`config.mk`:
```
export PLATFORM = asap7
export DESIGN_NAME = phoneme_player
export DESIGN_NICKNAME = d
export VERILOG_FILES = /design/src/rtl/phoneme_pkg.sv /design/src/rtl/phoneme_addr_rom.sv /design/src/rtl/phoneme_player.sv
export SDC_FILE = /design/constraint.sdc
export NUM_CORES = 1
export LEC_CHECK = 0
export BUFFER_PORTS_ARGS = -buffer_cell BUFx4_ASAP7_75t_R
export CAP_MARGIN = 20
export CORE_AREA = 1 1 16.5 16.7
export CORNER = WC
export CTS_BUF_LIST = BUFx4_ASAP7_75t_R BUFx8_ASAP7_75t_R
export CTS_CLUSTER_SIZE = 12
export DETAILED_ROUTE_END_ITERATION = 6
export DIE_AREA = 0 0 17.5 17.7
export GPL_ROUTABILITY_DRIVEN = 0
export PLACE_DENSITY = 0.64
export SKIP_CTS_REPAIR_TIMING = 1
export SLEW_MARGIN = 30
export SYNTH_ARGS = -nofsm -noshare
export SYNTH_HDL_FRONTEND = slang
export SYNTH_HIERARCHICAL = 1
export SYNTH_MINIMUM_KEEP_SIZE = 0
export SYNTH_SLANG_ARGS = --single-unit
export TNS_END_PERCENT = 50
```
`constraint.sdc`:
```
# times in ps, capacitances in fF
create_clock -name clk -period 666 [get_ports clk]
set_clock_uncertainty 20 [all_clocks]
set_input_delay 33.3 -clock clk [delete_from_list [all_inputs] [get_ports clk]]
set_output_delay 33.3 -clock clk [all_outputs]
set_load 0.5 [all_outputs]
```
`src/rtl/phoneme_pkg.sv`:
```
// Shared definitions for the phoneme player: defaults, address width, FSM
// encoding and the contents of the phoneme address table.
package phoneme_pkg;

  localparam int DEF_NUM_PHONEMES  = 64;
  localparam int DEF_FLASH_TIMEOUT = 255;
  localparam int ADDR_W            = 23;

  typedef logic [ADDR_W-1:0] addr_t;

  typedef enum logic [2:0] {
    ST_IDLE    = 3'd0,
    ST_LOOKUP  = 3'd1,
    ST_FETCH   = 3'd2,
    ST_PLAY_LO = 3'd3,
    ST_PLAY_HI = 3'd4,
    ST_DONE    = 3'd5
  } state_t;

  typedef struct packed {
    addr_t start_addr;
    addr_t end_addr;
  } addr_range_t;

  // Entry n starts at (n+1)*64 and spans code[2:1]+1 words; entry 63 straddles
  // the top of the address space so playback exercises address wrap.
  function automatic addr_range_t rom_entry(input logic [7:0] code);
    addr_range_t r;
    if (code == 8'd63) begin
      r.start_addr = 23'h7F_FFFF;
      r.end_addr   = 23'h00_0001;
    end else begin
      r.start_addr = addr_t'({code, 6'b0}) + addr_t'(64);
      r.end_addr   = r.start_addr + addr_t'(code[2:1]);
    end
    return r;
  endfunction

endpackage

```
`src/rtl/phoneme_addr_rom.sv`:
```
// Phoneme code to inclusive flash word range, registered once.
module phoneme_addr_rom
  import phoneme_pkg::*;
(
  input  logic              clk,
  input  logic              reset_n,
  input  logic [7:0]        code,
  output logic [ADDR_W-1:0] start_addr,
  output logic [ADDR_W-1:0] end_addr
);

  addr_range_t entry;

  always_comb begin
    entry = rom_entry(code);
  end

  always_ff @(posedge clk or negedge reset_n) begin
    if (!reset_n) begin
      start_addr <= '0;
      end_addr   <= '0;
    end else begin
      start_addr <= entry.start_addr;
      end_addr   <= entry.end_addr;
    end
  end

endmodule

```
`src/rtl/phoneme_player.sv`:
```
// Plays one phoneme: looks up its flash word range, fetches each 32-bit word
// and emits its low then high 16-bit half on successive sample ticks.
module phoneme_player
  import phoneme_pkg::*;
#(
  parameter int NUM_PHONEMES  = DEF_NUM_PHONEMES,
  parameter int FLASH_TIMEOUT = DEF_FLASH_TIMEOUT
) (
  input  logic              clk,
  input  logic              reset_n,
  input  logic [7:0]        phoneme_selection,
  input  logic              fsm_start_signal,
  output logic              fsm_finish_signal,
  input  logic              sample_tick,
  output logic              flash_read,
  output logic [ADDR_W-1:0] flash_addr,
  input  logic [31:0]       flash_data,
  input  logic              flash_data_valid,
  output logic [15:0]       audio_sample,
  output logic              audio_valid,
  output logic              flash_error
);

  localparam int TW = $clog2(FLASH_TIMEOUT + 1);

  state_t          state;
  logic            start_prev;
  logic            start_armed;
  logic            start_edge;
  logic [TW-1:0]   tmo_cnt;
  addr_t           cur_addr;
  addr_t           end_addr_q;
  addr_t           rom_start;
  addr_t           rom_end;
  logic [31:0]     data_q;

  // The ROM registers the live selection every cycle, so its output during
  // LOOKUP is the code captured on the start edge.
  phoneme_addr_rom u_rom (
    .clk        (clk),
    .reset_n    (reset_n),
    .code       (phoneme_selection),
    .start_addr (rom_start),
    .end_addr   (rom_end)
  );

  // Edges are only accepted once start has been seen low after reset.
  assign start_edge = fsm_start_signal & ~start_prev & start_armed;

  always_ff @(posedge clk or negedge reset_n) begin
    if (!reset_n) begin
      state             <= ST_IDLE;
      start_prev        <= 1'b0;
      start_armed       <= 1'b0;
      tmo_cnt           <= '0;
      cur_addr          <= '0;
      end_addr_q        <= '0;
      data_q            <= '0;
      flash_read        <= 1'b0;
      flash_addr        <= '0;
      audio_sample      <= '0;
      audio_valid       <= 1'b0;
      fsm_finish_signal <= 1'b0;
      flash_error       <= 1'b0;
    end else begin
      start_prev  <= fsm_start_signal;
      audio_valid <= 1'b0;
      if (!fsm_start_signal) start_armed <= 1'b1;

      case (state)
        ST_IDLE: begin
          if (start_edge) begin
            fsm_finish_signal <= 1'b0;
            flash_error       <= 1'b0;
            state <= (int'(phoneme_selection) >= NUM_PHONEMES) ? ST_DONE : ST_LOOKUP;
          end
        end
        ST_LOOKUP: begin
          cur_addr   <= rom_start;
          end_addr_q <= rom_end;
          flash_addr <= rom_start;
          flash_read <= 1'b1;
          tmo_cnt    <= '0;
          state      <= ST_FETCH;
        end
        ST_FETCH: begin
          if (flash_data_valid) begin
            data_q     <= flash_data;
            flash_read <= 1'b0;
            state      <= ST_PLAY_LO;
          end else if (tmo_cnt == TW'(FLASH_TIMEOUT - 1)) begin
            flash_read  <= 1'b0;
            flash_error <= 1'b1;
            state       <= ST_DONE;
          end else begin
            tmo_cnt <= tmo_cnt + TW'(1);
          end
        end
        ST_PLAY_LO: begin
          if (sample_tick) begin
            audio_sample <= data_q[15:0];
            audio_valid  <= 1'b1;
            state        <= ST_PLAY_HI;
          end
        end
        ST_PLAY_HI: begin
          if (sample_tick) begin
            audio_sample <= data_q[31:16];
            audio_valid  <= 1'b1;
            if (cur_addr == end_addr_q) begin
              state <= ST_DONE;
            end else begin
              cur_addr   <= cur_addr + addr_t'(1);
              flash_addr <= cur_addr + addr_t'(1);
              flash_read <= 1'b1;
              tmo_cnt    <= '0;
              state      <= ST_FETCH;
            end
          end
        end
        ST_DONE: begin
          audio_sample      <= '0;
          fsm_finish_signal <= 1'b1;
          state             <= ST_IDLE;
        end
        default: state <= ST_IDLE;
      endcase
    end
  end

endmodule

```
`asap7_excerpts/config.mk`:
```
# Some lines of asap7/config.mk
# The design's config.mk overrides what is set with ?=.
export DONT_USE_CELLS          = *x1p*_ASAP7* *xp*_ASAP7*
export DONT_USE_CELLS          += SDF* ICG*
export MIN_ROUTING_LAYER       ?= M2
export MIN_CLK_ROUTING_LAYER   ?= M4
export MAX_ROUTING_LAYER       ?= M7
```
`asap7_excerpts/tech.lef`:
```
# Some lines of asap7/lef/asap7_tech_1x_201209.lef
LAYER M2
  TYPE ROUTING ;
  DIRECTION HORIZONTAL ;
  WIDTH 0.018 ;
  PITCH 0.045 0.036 ;
END M2
LAYER M3
  TYPE ROUTING ;
  DIRECTION VERTICAL ;
  PITCH 0.036 ;
  WIDTH 0.018 ;
END M3
LAYER M4
  TYPE ROUTING ;
  DIRECTION HORIZONTAL ;
  PITCH 0.048 ;
  WIDTH 0.024 ;
END M4
LAYER M5
  TYPE ROUTING ;
  DIRECTION VERTICAL ;
  PITCH 0.048 ;
  WIDTH 0.024 ;
END M5
LAYER M6
  TYPE ROUTING ;
  DIRECTION HORIZONTAL ;
  PITCH 0.064 ;
  WIDTH 0.032 ;
END M6
LAYER M7
  TYPE ROUTING ;
  DIRECTION VERTICAL ;
  PITCH 0.064 ;
  WIDTH 0.032 ;
  TYPE ROUTING ;
  DIRECTION VERTICAL ;
END M7
# Some lines of asap7/lef/asap7sc7p5t_28_R_1x_220121a.lef
SITE asap7sc7p5t
  CLASS CORE ;
  SIZE 0.054 BY 0.270 ;
END asap7sc7p5t
```
`asap7_excerpts/setRC.tcl`:
```
# Some lines of asap7/setRC.tcl
# kohm/um and fF/um, for estimates until the routed wires are extracted.
set_layer_rc -layer M2 -resistance 4.62311E-02 -capacitance 1.84542E-01
set_layer_rc -layer M3 -resistance 3.63251E-02 -capacitance 1.53955E-01
set_layer_rc -layer M4 -resistance 2.03083E-02 -capacitance 1.89434E-01
set_layer_rc -layer M5 -resistance 1.93005E-02 -capacitance 1.71593E-01
set_layer_rc -layer M6 -resistance 1.18619E-02 -capacitance 1.76146E-01
set_layer_rc -layer M7 -resistance 1.25311E-02 -capacitance 1.47030E-01
set_wire_rc -signal -resistance 3.23151E-02 -capacitance 1.73323E-01
set_wire_rc -clock -resistance 5.13971E-02 -capacitance 1.44549E-01
```
`asap7_excerpts/cells.lib`:
```
/* Excerpt of the cell library that the flow read, with its values unchanged. Cells: for some kinds
   of gate, the type with the most total area after synthesis (run 1). It also covers part of the
   worst setup path after synthesis (run 1). Some of that path's arcs have their delay table, with
   only the index points near the path's slews and loads. Where several tables fit an arc's edges,
   the slowest sets its delay; tables that set no delay on this path are left out. The other tables
   are samples, cut to their first index points. Units and nominal conditions, the same in each
   file, are given once. Other cells, attributes and tables are omitted. */
/* asap7/lib/NLDM/asap7sc7p5t_AO_RVT_SS_nldm_211120.lib.gz */
library (asap7sc7p5t_AO_RVT_SS_nldm_211120) {
  delay_model : table_lookup;
  capacitive_load_unit (1,ff);
  leakage_power_unit : "1pW";
  time_unit : "1ps";
  voltage_unit : "1V";
  input_threshold_pct_fall : 50;
  input_threshold_pct_rise : 50;
  nom_temperature : 100;
  nom_voltage : 0.63;
  output_threshold_pct_fall : 50;
  output_threshold_pct_rise : 50;
  slew_lower_threshold_pct_fall : 10;
  slew_lower_threshold_pct_rise : 10;
  slew_upper_threshold_pct_fall : 90;
  slew_upper_threshold_pct_rise : 90;
  operating_conditions (PVT_0P63V_100C) {
    process : 1;
    temperature : 100;
    voltage : 0.63;
  }
  lu_table_template (delay_template_7x7_x1) {
    variable_1 : input_net_transition;
    variable_2 : total_output_net_capacitance;
  }
  power_lut_template (power_template_7x7_x1) {
    variable_1 : input_transition_time;
    variable_2 : total_output_net_capacitance;
  }
  cell (AO21x1_ASAP7_75t_R) {
    area : 0.08748;
    leakage_power () {
      value : 1595.57;
    }
    pin (Y) {
      direction : output;
      function : "(A1 * A2) + (B)";
      internal_power () {
        related_pin : "B";
        when : "(!A1 * !A2)";
        rise_power (power_template_7x7_x1) {
          index_1 ("5, 10, 20");
          index_2 ("0.72, 1.44, 2.88");
          values ( \
            "0.0825674, 0.085276, 0.087346", \
            "0.0801757, 0.0829891, 0.0852547", \
            "0.0757783, 0.0782676, 0.0810863" \
          );
        }
      }
    }
    pin (A1) {
      direction : input;
      capacitance : 0.514506;
      rise_capacitance : 0.514506;
      fall_capacitance : 0.50706;
    }
    pin (A2) {
      direction : input;
      capacitance : 0.528252;
      rise_capacitance : 0.528014;
      fall_capacitance : 0.528252;
    }
    pin (B) {
      direction : input;
      capacitance : 0.529141;
      rise_capacitance : 0.525341;
      fall_capacitance : 0.529141;
    }
  }
  cell (AO22x2_ASAP7_75t_R) {
    area : 0.1458;
    pin (Y) {
      direction : output;
      function : "(A1 * A2) + (B1 * B2)";
      timing () {
        related_pin : "B1";
        timing_sense : positive_unate;
        timing_type : combinational;
        when : "(!A1 * A2 * B2)";
        cell_rise (delay_template_7x7_x1) {
          index_1 ("20, 40, 80");
          index_2 ("1.44, 2.88, 5.76");
          values ( \
            "34.5232, 40.4451, 50.687", \
            "39.4708, 45.3997, 55.6685", \
            "47.405, 53.5131, 63.9693" \
          );
        }
      }
    }
    pin (A1) {
      direction : input;
      capacitance : 0.470834;
      rise_capacitance : 0.470834;
      fall_capacitance : 0.46931;
    }
    pin (A2) {
      direction : input;
      capacitance : 0.516788;
      rise_capacitance : 0.513191;
      fall_capacitance : 0.516788;
    }
    pin (B1) {
      direction : input;
      capacitance : 0.504317;
      rise_capacitance : 0.504317;
      fall_capacitance : 0.497997;
    }
    pin (B2) {
      direction : input;
      capacitance : 0.543511;
      rise_capacitance : 0.543511;
      fall_capacitance : 0.543232;
    }
  }
}
/* asap7/lib/NLDM/asap7sc7p5t_INVBUF_RVT_SS_nldm_220122.lib.gz */
library (asap7sc7p5t_INVBUF_RVT_SS_nldm_211120) {
  lu_table_template (delay_template_7x7_x1) {
    variable_1 : input_net_transition;
    variable_2 : total_output_net_capacitance;
  }
  cell (BUFx2_ASAP7_75t_R) {
    area : 0.0729;
    leakage_power () {
      value : 1885.9;
    }
    pin (Y) {
      direction : output;
      function : "A";
    }
    pin (A) {
      direction : input;
      capacitance : 0.5065;
      rise_capacitance : 0.5065;
      fall_capacitance : 0.506375;
    }
  }
  cell (BUFx6f_ASAP7_75t_R) {
    area : 0.1458;
    pin (Y) {
      direction : output;
      function : "A";
      timing () {
        related_pin : "A";
        timing_sense : positive_unate;
        timing_type : combinational;
        cell_fall (delay_template_7x7_x1) {
          index_1 ("20, 40, 80");
          index_2 ("2.88, 5.76, 11.52");
          values ( \
            "28.8082, 32.1925, 37.8381", \
            "35.6888, 39.0962, 44.7122", \
            "45.8207, 49.4843, 55.4354" \
          );
        }
      }
    }
    pin (A) {
      direction : input;
      capacitance : 1.11924;
      rise_capacitance : 1.11924;
      fall_capacitance : 1.11802;
    }
  }
}
/* asap7/lib/NLDM/asap7sc7p5t_OA_RVT_SS_nldm_211120.lib.gz */
library (asap7sc7p5t_OA_RVT_SS_nldm_211120) {
  lu_table_template (delay_template_7x7_x1) {
    variable_1 : input_net_transition;
    variable_2 : total_output_net_capacitance;
  }
  cell (OAI22x1_ASAP7_75t_R) {
    area : 0.1458;
    pin (Y) {
      direction : output;
      function : "(!A1 * !A2) + (!B1 * !B2)";
      timing () {
        related_pin : "B1";
        timing_sense : negative_unate;
        timing_type : combinational;
        when : "(A1 * A2 * !B2)";
        cell_rise (delay_template_7x7_x1) {
          index_1 ("40, 80");
          index_2 ("0.72, 1.44");
          values ( \
            "25.8588, 31.0012", \
            "32.1424, 38.3522" \
          );
        }
      }
    }
    pin (A1) {
      direction : input;
      capacitance : 0.986373;
      rise_capacitance : 0.978498;
      fall_capacitance : 0.986373;
    }
    pin (A2) {
      direction : input;
      capacitance : 1.12479;
      rise_capacitance : 1.12479;
      fall_capacitance : 1.12278;
    }
    pin (B1) {
      direction : input;
      capacitance : 0.900174;
      rise_capacitance : 0.900174;
      fall_capacitance : 0.897666;
    }
    pin (B2) {
      direction : input;
      capacitance : 1.03847;
      rise_capacitance : 1.03847;
      fall_capacitance : 1.02743;
    }
  }
}
/* asap7/lib/NLDM/asap7sc7p5t_SEQ_RVT_SS_nldm_220123.lib */
library (asap7sc7p5t_SEQ_RVT_SS_nldm_220123) {
  lu_table_template (delay_template_7x7) {
    variable_1 : input_net_transition;
    variable_2 : total_output_net_capacitance;
  }
  power_lut_template (passive_power_template_7x1) {
    variable_1 : input_transition_time;
  }
  cell (DFFASRHQNx1_ASAP7_75t_R) {
    area : 0.37908;
    leakage_power () {
      value : 4004.39;
    }
    pin (QN) {
      direction : output;
      function : "IQN";
      timing () {
        related_pin : "CLK";
        timing_sense : non_unate;
        timing_type : rising_edge;
        cell_fall (delay_template_7x7) {
          index_1 ("5, 10, 20");
          index_2 ("2.88, 5.76");
          values ( \
            "103.894, 124.444", \
            "105.75, 126.286", \
            "109.433, 129.978" \
          );
        }
      }
    }
    pin (CLK) {
      direction : input;
      capacitance : 0.433982;
      rise_capacitance : 0.433982;
      fall_capacitance : 0.433396;
      internal_power () {
        when : "(!D * !RESETN * !SETN * !QN)";
        rise_power (passive_power_template_7x1) {
          index_1 ("5, 10, 20");
          values ( \
            "0.212268, 0.210696, 0.208206" \
          );
        }
      }
    }
    pin (D) {
      direction : input;
      capacitance : 0.527811;
      rise_capacitance : 0.527811;
      fall_capacitance : 0.521693;
    }
    pin (RESETN) {
      direction : input;
      capacitance : 0.704025;
      rise_capacitance : 0.704025;
      fall_capacitance : 0.701066;
    }
    pin (SETN) {
      direction : input;
      capacitance : 1.02641;
      rise_capacitance : 1.02641;
      fall_capacitance : 1.0259;
    }
    ff (IQN,IQNN) {
      clear : "!SETN";
      clocked_on : "CLK";
      next_state : "!D";
      preset : "!RESETN";
    }
  }
}
/* asap7/lib/NLDM/asap7sc7p5t_SIMPLE_RVT_SS_nldm_211120.lib.gz */
library (asap7sc7p5t_SIMPLE_RVT_SS_nldm_211120) {
  lu_table_template (delay_template_7x7_x1) {
    variable_1 : input_net_transition;
    variable_2 : total_output_net_capacitance;
  }
  cell (NOR2x1_ASAP7_75t_R) {
    area : 0.08748;
    leakage_power () {
      value : 1352.53;
    }
    pin (Y) {
      direction : output;
      function : "(!A * !B)";
    }
    pin (A) {
      direction : input;
      capacitance : 0.940205;
      rise_capacitance : 0.913092;
      fall_capacitance : 0.940205;
    }
    pin (B) {
      direction : input;
      capacitance : 0.955654;
      rise_capacitance : 0.955654;
      fall_capacitance : 0.953931;
    }
  }
  cell (OR5x1_ASAP7_75t_R) {
    area : 0.11664;
    pin (Y) {
      direction : output;
      function : "(A) + (B) + (C) + (D) + (E)";
      timing () {
        related_pin : "E";
        timing_sense : positive_unate;
        timing_type : combinational;
        cell_fall (delay_template_7x7_x1) {
          index_1 ("20, 40");
          index_2 ("0.72, 1.44, 2.88");
          values ( \
            "73.7134, 80.7947, 91.9709", \
            "76.7967, 83.8743, 95.0801" \
          );
        }
      }
    }
    pin (A) {
      direction : input;
      capacitance : 0.483058;
      rise_capacitance : 0.483058;
      fall_capacitance : 0.480976;
    }
    pin (B) {
      direction : input;
      capacitance : 0.434739;
      rise_capacitance : 0.428503;
      fall_capacitance : 0.434739;
    }
    pin (C) {
      direction : input;
      capacitance : 0.433194;
      rise_capacitance : 0.425076;
      fall_capacitance : 0.433194;
    }
    pin (D) {
      direction : input;
      capacitance : 0.434474;
      rise_capacitance : 0.424912;
      fall_capacitance : 0.434474;
    }
    pin (E) {
      direction : input;
      capacitance : 0.47167;
      rise_capacitance : 0.461119;
      fall_capacitance : 0.47167;
    }
  }
  cell (XNOR2x2_ASAP7_75t_R) {
    area : 0.16038;
    leakage_power () {
      value : 3279.96;
    }
    pin (Y) {
      direction : output;
      function : "(A * B) + (!A * !B)";
    }
    pin (A) {
      direction : input;
      capacitance : 0.902191;
      rise_capacitance : 0.901377;
      fall_capacitance : 0.902191;
    }
    pin (B) {
      direction : input;
      capacitance : 0.858791;
      rise_capacitance : 0.858791;
      fall_capacitance : 0.773648;
    }
  }
}
```
The excerpt's cells in the synthesized netlist (run 1)
{"lib_cell": "DFFASRHQNx1", "count": 132, "total_area_um2": 50.039}
{"lib_cell": "AO21x1", "count": 96, "total_area_um2": 8.398}
{"lib_cell": "NOR2x1", "count": 75, "total_area_um2": 6.561}
{"lib_cell": "BUFx2", "count": 80, "total_area_um2": 5.832}
{"lib_cell": "XNOR2x2", "count": 25, "total_area_um2": 4.010}
{"lib_cell": "OR5x1", "count": 4, "total_area_um2": 0.467}
{"lib_cell": "BUFx6f", "count": 3, "total_area_um2": 0.437}
{"lib_cell": "OAI22x1", "count": 3, "total_area_um2": 0.437}
{"lib_cell": "AO22x2", "count": 1, "total_area_um2": 0.146}
{"lib_cell": "types not in the excerpt (33)", "count": 325, "total_area_um2": 29.976}
{"lib_cell": "all cells", "count": 744, "total_area_um2": 106.303}

Slew, load and delay along the worst setup path after synthesis (run 1)
No wires, ideal clock.
{"block": "synth_launch", "path_type": "reg2reg", "launch_clock_arrival_ps": 0.0}
{"lib_cell": "DFFASRHQNx1", "pins": "CLK to QN", "edges": "rise to fall", "input_transition_ps": 0.0, "fanout": 6, "output_load_fF": 3.89, "cell_delay_ps": 109.2, "t_out_ps": 109.2}
{"lib_cell": "OR4x2", "pins": "B to Y", "edges": "fall to fall", "input_transition_ps": 69.5, "fanout": 5, "output_load_fF": 2.53, "cell_delay_ps": 85.8, "t_out_ps": 195.0}
{"lib_cell": "OR5x1", "pins": "E to Y", "edges": "fall to fall", "input_transition_ps": 34.4, "fanout": 1, "output_load_fF": 1.12, "cell_delay_ps": 79.8, "t_out_ps": 274.8}
{"lib_cell": "BUFx6f", "pins": "A to Y", "edges": "fall to fall", "input_transition_ps": 31.0, "fanout": 9, "output_load_fF": 4.84, "cell_delay_ps": 34.9, "t_out_ps": 309.8}
{"lib_cell": "OR5x1", "pins": "D to Y", "edges": "fall to fall", "input_transition_ps": 15.9, "fanout": 3, "output_load_fF": 1.50, "cell_delay_ps": 79.4, "t_out_ps": 389.2}
{"lib_cell": "OR5x1", "pins": "E to Y", "edges": "fall to fall", "input_transition_ps": 35.4, "fanout": 2, "output_load_fF": 2.07, "cell_delay_ps": 88.0, "t_out_ps": 477.2}
{"lib_cell": "OAI22x1", "pins": "B1 to Y", "edges": "fall to rise", "input_transition_ps": 41.1, "fanout": 1, "output_load_fF": 0.50, "cell_delay_ps": 24.5, "t_out_ps": 501.7}
{"lib_cell": "AO22x2", "pins": "B1 to Y", "edges": "rise to rise", "input_transition_ps": 31.1, "fanout": 1, "output_load_fF": 0.53, "cell_delay_ps": 33.5, "t_out_ps": 535.2}
{"block": "synth_path_end", "t_arrival_ps": 535.2, "required_time_ps": 611.7, "path_slack_ps": 76.5}

==> impl_metrics.ini, run 1 <==
[placement]
io_buffers = 87
dp_cells = 1021
hpwl_um = 1410

[worst_setup_path]
worstPathRequired_ps = 730
cp_num_buf_inv = 0
slowest_delay_ps = 124
critical_path_class = flip-flop to flip-flop
cpMostUsedCell = OR5x1
path_cells = OR4x2 > OR5x1 > OR5x1 > OR5x1 > OAI22x1 > AO22x2
crit_family = simple AND/OR/NAND/NOR gates
cp_slowest_cell = DFFASRHQNx1
critical_path_arrival_ps = 660
worst-path-max-fanout = 7
worstSetupStartpointType = flip-flop
end_kind = flip-flop

[die]
ioPinCount = 88
initial_core_util_pct = 44.7
core_area_um2 = 238
num_rows = 57
die_area_um2 = 310
fp.dieH_um = 17.7
dieWidth_um = 17.5

[final_layout]
drive_gt1_share_pct = 37.0
final_nets = 1116
syn2layout_area_growth_pct = 28.4
fin_cells = 1198
insertedDiodeCount = 0

[clocking]
cts_root_buffer = BUFx4
cts_sinks = 132
clk_latency_ps = 118
max-clock-path-buffers = 2
cts_tree = built
clkSlewWorstSetupHoldPaths_ps = 30
numCtsBuffers = 17
htree_levels = 4

[synth]
yosys.cell_types.count = 42
syn_inst = 744
yosys.area.top_type = DFFASRHQNx1
synth-seq-cells = 132
yosysSeqAreaShare_pct = 47.1
syn_area_um2 = 106
syn_avg_cell_area_um2 = 0.143
netlist.area_leader.share_pct = 47.1
synth.area.top_cells = DFFASRHQNx1 47%, AO21x1 7.9%, NOR2x1 6.2%
yosysWarnings = 33

[status]
status = finished clean

[sta]
tns_ps = 0
period_needed_ps = 596
rsz0062_at_grt = no
tightest_slew_ps = 199
slew_headroom_pct = 37.8
finalCritPeriodShare_pct = 89.5
max_freq_mhz = 1680
hold_viol = 0
setup_viol = 0
slew_viol_final = 0

[detailed_routing]
drc = 0
wl_per_cell_um = 1.74
first_pass_iters = 3
drt_wl_total_um = 2080
drt_iter0_markers = 177
vias_per_cell = 6.25
m3_length_um = 1070
m2_length_um = 804
dr_total_vias = 7492
routed-wl-m4_um = 174
antenna_left = 0

[grt]
grt_max_degree = 70
globalRouteOverflowTotal = 0
grt_pass1_vias = 6412
grt.total_usage_pct = 7.83
grt_pass1_wl_um = 3160

[power_and_ir_drop]
p_leak_nw = 1330
p_per_area_mw_per_mm2 = 7330
ir_worst_vdd_mv = 2.88
totalPowerFinal_w = 0.00100

[min_path]
hp-class = input port to flip-flop

[job]
cap_violations = 0
stage by stage:
| stage | utilization [%] | setup WS [ps] | area (um^2) | hold WS, ps |
|---|---|---|---|---|
| final | 57.4 | 69.7 | 137 | 5.76 |
| after global routing | 57.4 | 54.4 | 137 | -0.0619 |
| after CTS | 52.6 | 72.0 | 125 | -94.9 |
| after detailed placement | 50.4 | 75.1 | 120 | 34.5 |
| after global placement | 50.4 | 84.2 | 120 | 34.6 |
| after floorplan | - | 76.5 | 112 | -14.9 |
routing by layer:
| metal | vias to the layer above | track usage, % | share of wire (%) |
|---|---|---|---|
| M1 | 2956 | - | - |
| M2 | 4154 | 18.3 | 39 |
| M3 | 339 | 15.5 | 51 |
| M4 | 43 | 2.99 | 8.3 |
| M5 | 0 | 1.67 | 1.9 |
| M6 | 0 | 0 | 0 |
| M7 | - | 0 | 0 |
path summary, 6_finish.rpt:
| check | end | cells past startpoint | slack, ps | from |
|---|---|---|---|---|
| min | start_armed | 6 | 6 | fsm_start_signal |
| min reg2reg | start_armed | 1 | 64 | start_armed |
| max reg2reg | cur_addr[20] | 6 | 70 | cur_addr[0] |
| max | cur_addr[20] | 6 | 70 | cur_addr[0] |
| min in group asynchronous | data_q[21] | 6 | 11 | reset_n |
| max in group asynchronous | u_rom/end_addr[0] | 8 | 408 | reset_n |
area by class of cell:
type                            count  area [um^2]
Clock inverter                     14         2.29
Multi-Input combinational cell    436         45.6
Clock buffer                       18         3.00
Timing Repair Buffer              253         22.1
Tap cell                          114         3.32
Sequential cell                   132         50.0
Tie cell                          144         6.30
Fill cell                        1246          101
Inverter                           87         3.82
Yosys cell counts (all sizes together):
library cell	count
OA31	1
DFFASRHQN	132
INV	87
AO211	1
TIELO	1
OAI21	22
AO21	96
XNOR2	25
NOR2	75
AND3	15
OR3	37
OA21	19
OR2	15
XOR2	5
TIEHI	2
AOI21	12
AOI22	15
AO221	2
NAND2	10
OA211	19
BUF	86
OA22	1
AO32	2
OAI22	3
NOR3	1
OR4	11
AND2	21
AND4	7
OR5	4
AO22	14
AND5	3
flip-flops by register name, summed over array words and instances, names as in the netlist, 3 cells and up:
register,cells
cur_addr,23
end_addr_q,23
u_rom/end_addr,11
audio_sample,16
data_q,32
tmo_cnt,8
state,3
u_rom/start_addr,10
worst reg2reg max path, stage delays in order (launching register included):
cell and delay (ps):
DFFASRHQNx1 124, OR4x2 91, OR5x1 90, OR5x1 86, OR5x1 91, OAI22x1 26
AO22x2 38
cells by family (layout without fill, tap and decap cells):
kind of cell	after synthesis	after routing	share of synthesized area, %
buffers and inverters	173	372	9.90
XOR/XNOR	30	30	4.53
AND/OR/NAND/NOR	199	199	17.6
AO/OA/AOI/OAI	207	207	20.8
other	3	144	0.123
flip-flops	132	132	47.1
report_power, final:
group | internal, W | switching [W] | total (W)
clock network | 0.0000786 | 0.0000833 | 0.000162
registers | 0.000273 | 0.0000627 | 0.000336
logic | 0.000289 | 0.000213 | 0.000503
placed cells by master (no fill, tap or decap), types with 5 or more instances in the layout:
| cell | n |
|---|---|
| NAND2x1 | 10 |
| DFFASRHQNx1 | 132 |
| OR2x2 | 7 |
| AOI21x1 | 12 |
| AND3x1 | 13 |
| OR2x6 | 5 |
| AOI22x1 | 15 |
| OA21x2 | 19 |
| BUFx4 | 88 |
| AND2x2 | 21 |
| NOR2x1 | 75 |
| AND4x1 | 6 |
| BUFx8 | 16 |
| AO22x1 | 13 |
| OR3x1 | 37 |
| AO21x1 | 96 |
| XOR2x2 | 5 |
| OAI21x1 | 22 |
| TIELOx1 | 12 |
| INVx1 | 86 |
| OA211x2 | 19 |
| XNOR2x2 | 25 |
| BUFx2 | 156 |
| OR4x1 | 7 |
| TIEHIx1 | 132 |
No activity file was read; power rests on OpenSTA's default activity.
==> run 2: changes to the inputs <==
Settings changed: ABC_AREA set to 1, CORE_AREA 1 1 16.5 16.7 to 1 1 16.8 17, DIE_AREA 0 0 17.5 17.7 to 0 0 17.8 18, GPL_ROUTABILITY_DRIVEN 0 to unset.
==> run 2 against run 1 <==
- global-route usage down 0.059 points
- synthesized cell count rose by 4.8%
- via count rose by 1.6%
- clock power up 2%
- final cell count increased by 5.0%
- die area rose by 3.4%
- critical path depth rose by 4
==> impl_metrics.ini, run 2 <==
[detailed_routing]
wl_per_cell_um = 1.67
vias_per_cell = 6.05
drt_iter0_markers = 158
drt_wl_total_um = 2100
dr_total_vias = 7610
first_pass_iters = 5
drc = 0
antenna_left = 0

[worst_setup_path]
end_kind = flip-flop
path_cells = XOR2x2 > NOR2x1 > NAND2x1 > NOR2x1 > NAND2x1 > NOR2x1 > AOI21x1 > BUFx3 > NOR2x1 > AOI21x1
critical_path_class = flip-flop to flip-flop
worstPathRequired_ps = 726
slowest_delay_ps = 124
cp_slowest_cell = DFFASRHQNx1
cpMostUsedCell = NOR2x1
critical_path_arrival_ps = 633
worst-path-max-fanout = 20
worstSetupStartpointType = flip-flop

[placement]
place.gp.congestion = 0.554
hpwl_um = 1460
dp_cells = 1080
io_buffers = 87

[power_and_ir_drop]
totalPowerFinal_w = 0.000964
switchingPower_w = 0.000379
ir_worst_vdd_mv = 2.86
power.share.switching_pct = 39.3
clock_power_share_pct = 17.2
power.internal_w = 0.000584
pwr-share-comb_pct = 49.2
p_leak_nw = 1420
p_per_area_mw_per_mm2 = 6780
seqPwrFrac_pct = 33.6

[synth]
netlist.area_leader.share_pct = 45.3
synth_most_common_cell = DFFASRHQNx1
yosys.cell_types.count = 37
synth.area.top_cells = DFFASRHQNx1 45%, NOR2x1 10%, AO21x1 7.1%
yosysSeqAreaShare_pct = 45.3
syn_inst = 780
syn_area_um2 = 111
synth_commonest_cells = 132 x DFFASRHQNx1, 129 x NOR2x1, 90 x AO21x1
yosys.area.top_type = DFFASRHQNx1
yosysWarnings = 33
syn_avg_cell_area_um2 = 0.142
synth_flop_cell = DFFASRHQNx1
synth-seq-cells = 132
synthArstFlopShare_pct = 100

[final_layout]
insertedDiodeCount = 0
fillers = 1319
syn2layout_area_growth_pct = 28.7
largest_reg_flops = 32
regMostFlops = data_q
final_nets = 1174
drive_gt1_share_pct = 32.4
layout_common_cells = 147 x BUFx2, 132 x DFFASRHQNx1, 132 x TIEHIx1
mostFrequentLayoutCell = BUFx2
final_core_util_pct = 57.6
top_regs = data_q (32), cur_addr (23), end_addr_q (23)
fin_cells = 1258

[grt]
grt_pass1_wl_um = 3210
grt.total_usage_pct = 7.77
globalRouteOverflowTotal = 0
grt_max_degree = 65
grt_pass1_vias = 6434

[job]
cap_violations = 0

[die]
num_rows = 58
initial_core_util_pct = 44.8
ioPinCount = 88
fp.dieH_um = 18
die_area_um2 = 320
core_area_um2 = 247
dieWidth_um = 17.8

[clocking]
clkSlewWorstSetupHoldPaths_ps = 26
clk_latency_ps = 117
cts_root_buffer = BUFx4
numCtsBuffers = 17
cts_tree = built
max-clock-path-buffers = 2
htree_levels = 4
cts_sinks = 132

[sta]
tightest_slew_ps = 219
rsz0062_at_grt = no
setup_viol = 0
slew_viol_final = 0
finalCritPeriodShare_pct = 86.0
period_needed_ps = 573
tns_ps = 0
max_freq_mhz = 1750
slew_headroom_pct = 31.5
hold_viol = 0

[status]
status = finished clean

[min_path]
hp-class = input port to flip-flop
run 2: cell types whose count changed after synthesis, moves of 12 or more:
cell     before  now
AOI22x1      15    0
BUFx2        80   46
AOI21x1      12   24
OAI22x1       3   18
XNOR2x2      25    3
NOR2x1       75  129
AO22x1       13    1
OA211x2      19    1
XOR2x2        5   33
NAND2x1      10   58
OAI21x1      22   45
OR3x1        37    7
run 2: path summary, 6_finish.rpt:
path                                           start                    to  slack [ps]  cells past startpoint
worst max-delay path                    cur_addr[12]           cur_addr[1]          93                     10
worst min-delay path            phoneme_selection[6]  u_rom/start_addr[21]           6                      5
worst max register to register          cur_addr[12]           cur_addr[1]          93                     10
worst min register to register           start_armed           start_armed          63                      1
max in group asynchronous                    reset_n           cur_addr[0]         389                      6
min in group asynchronous                    reset_n            tmo_cnt[0]           8                      4
run 2: power groups by stage:
stage / sequential [W] / clock [W] / combinational [W]
final: 0.000324 / 0.000166 / 0.000474
after global routing: 0.000329 / 0.000174 / 0.000499
after CTS: 0.000324 / 0.000169 / 0.000430
after detailed placement: 0.000327 / 0 / 0.000429
after global placement: 0.000327 / 0 / 0.000426
after floorplan: 0.000317 / 0 / 0.000367
run 2: area by class of cell:
type | count | area (um^2) | share of cell area, %
Clock buffer | 17 | 2.90 | 2.04
Clock inverter | 15 | 2.54 | 1.78
Inverter | 98 | 4.56 | 3.21
Multi-Input combinational cell | 488 | 50.6 | 35.6
Sequential cell | 132 | 50.0 | 35.2
Tap cell | 116 | 3.38 | 2.38
Tie cell | 144 | 6.30 | 4.43
Timing Repair Buffer | 248 | 22.0 | 15.4
run 2: layer usage:
metal / wire (um) / up-vias / GRT usage, % / share of wire, %
M1: - / 2996 / - / -
M2: 847 / 4217 / 18.8 / 40
M3: 1040 / 327 / 14.9 / 50
M4: 149 / 70 / 1.98 / 7.1
M5: 61 / 0 / 2.59 / 2.9
M6: 0 / 0 / 0 / 0
M7: 0 / - / 0 / 0
run 2: critical path: cells and delay by family, from the launching register on:
family,cells,cell delay (ps)
AOI/OAI and AO/OA,2,72
buffers and inverters,1,91
and+or+nand+nor,6,158
DFF,1,124
xor gates and xnor gates,1,68
run 2: kinds of logic (layout without fill, tap and decap cells):
kind of cell,Yosys count,after routing,synth area share (%)
AO/OA/AOI/OAI,194,194,18.4
XOR/XNOR,42,42,6.17
buffers and inverters,157,378,8.86
flip-flops,132,132,45.3
other,3,144,0.119
AND/OR/NAND/NOR,252,252,21.2
run 2: metrics by stage:
stage	setup slack [ps]	hold slack, ps	area [um^2]
after global routing	73.1	1.79	142
final	93.1	6.09	142
after detailed placement	96.4	34.5	126
after global placement	106	35.3	125
after floorplan	180	-14.9	117
after CTS	91.8	-98.6	131
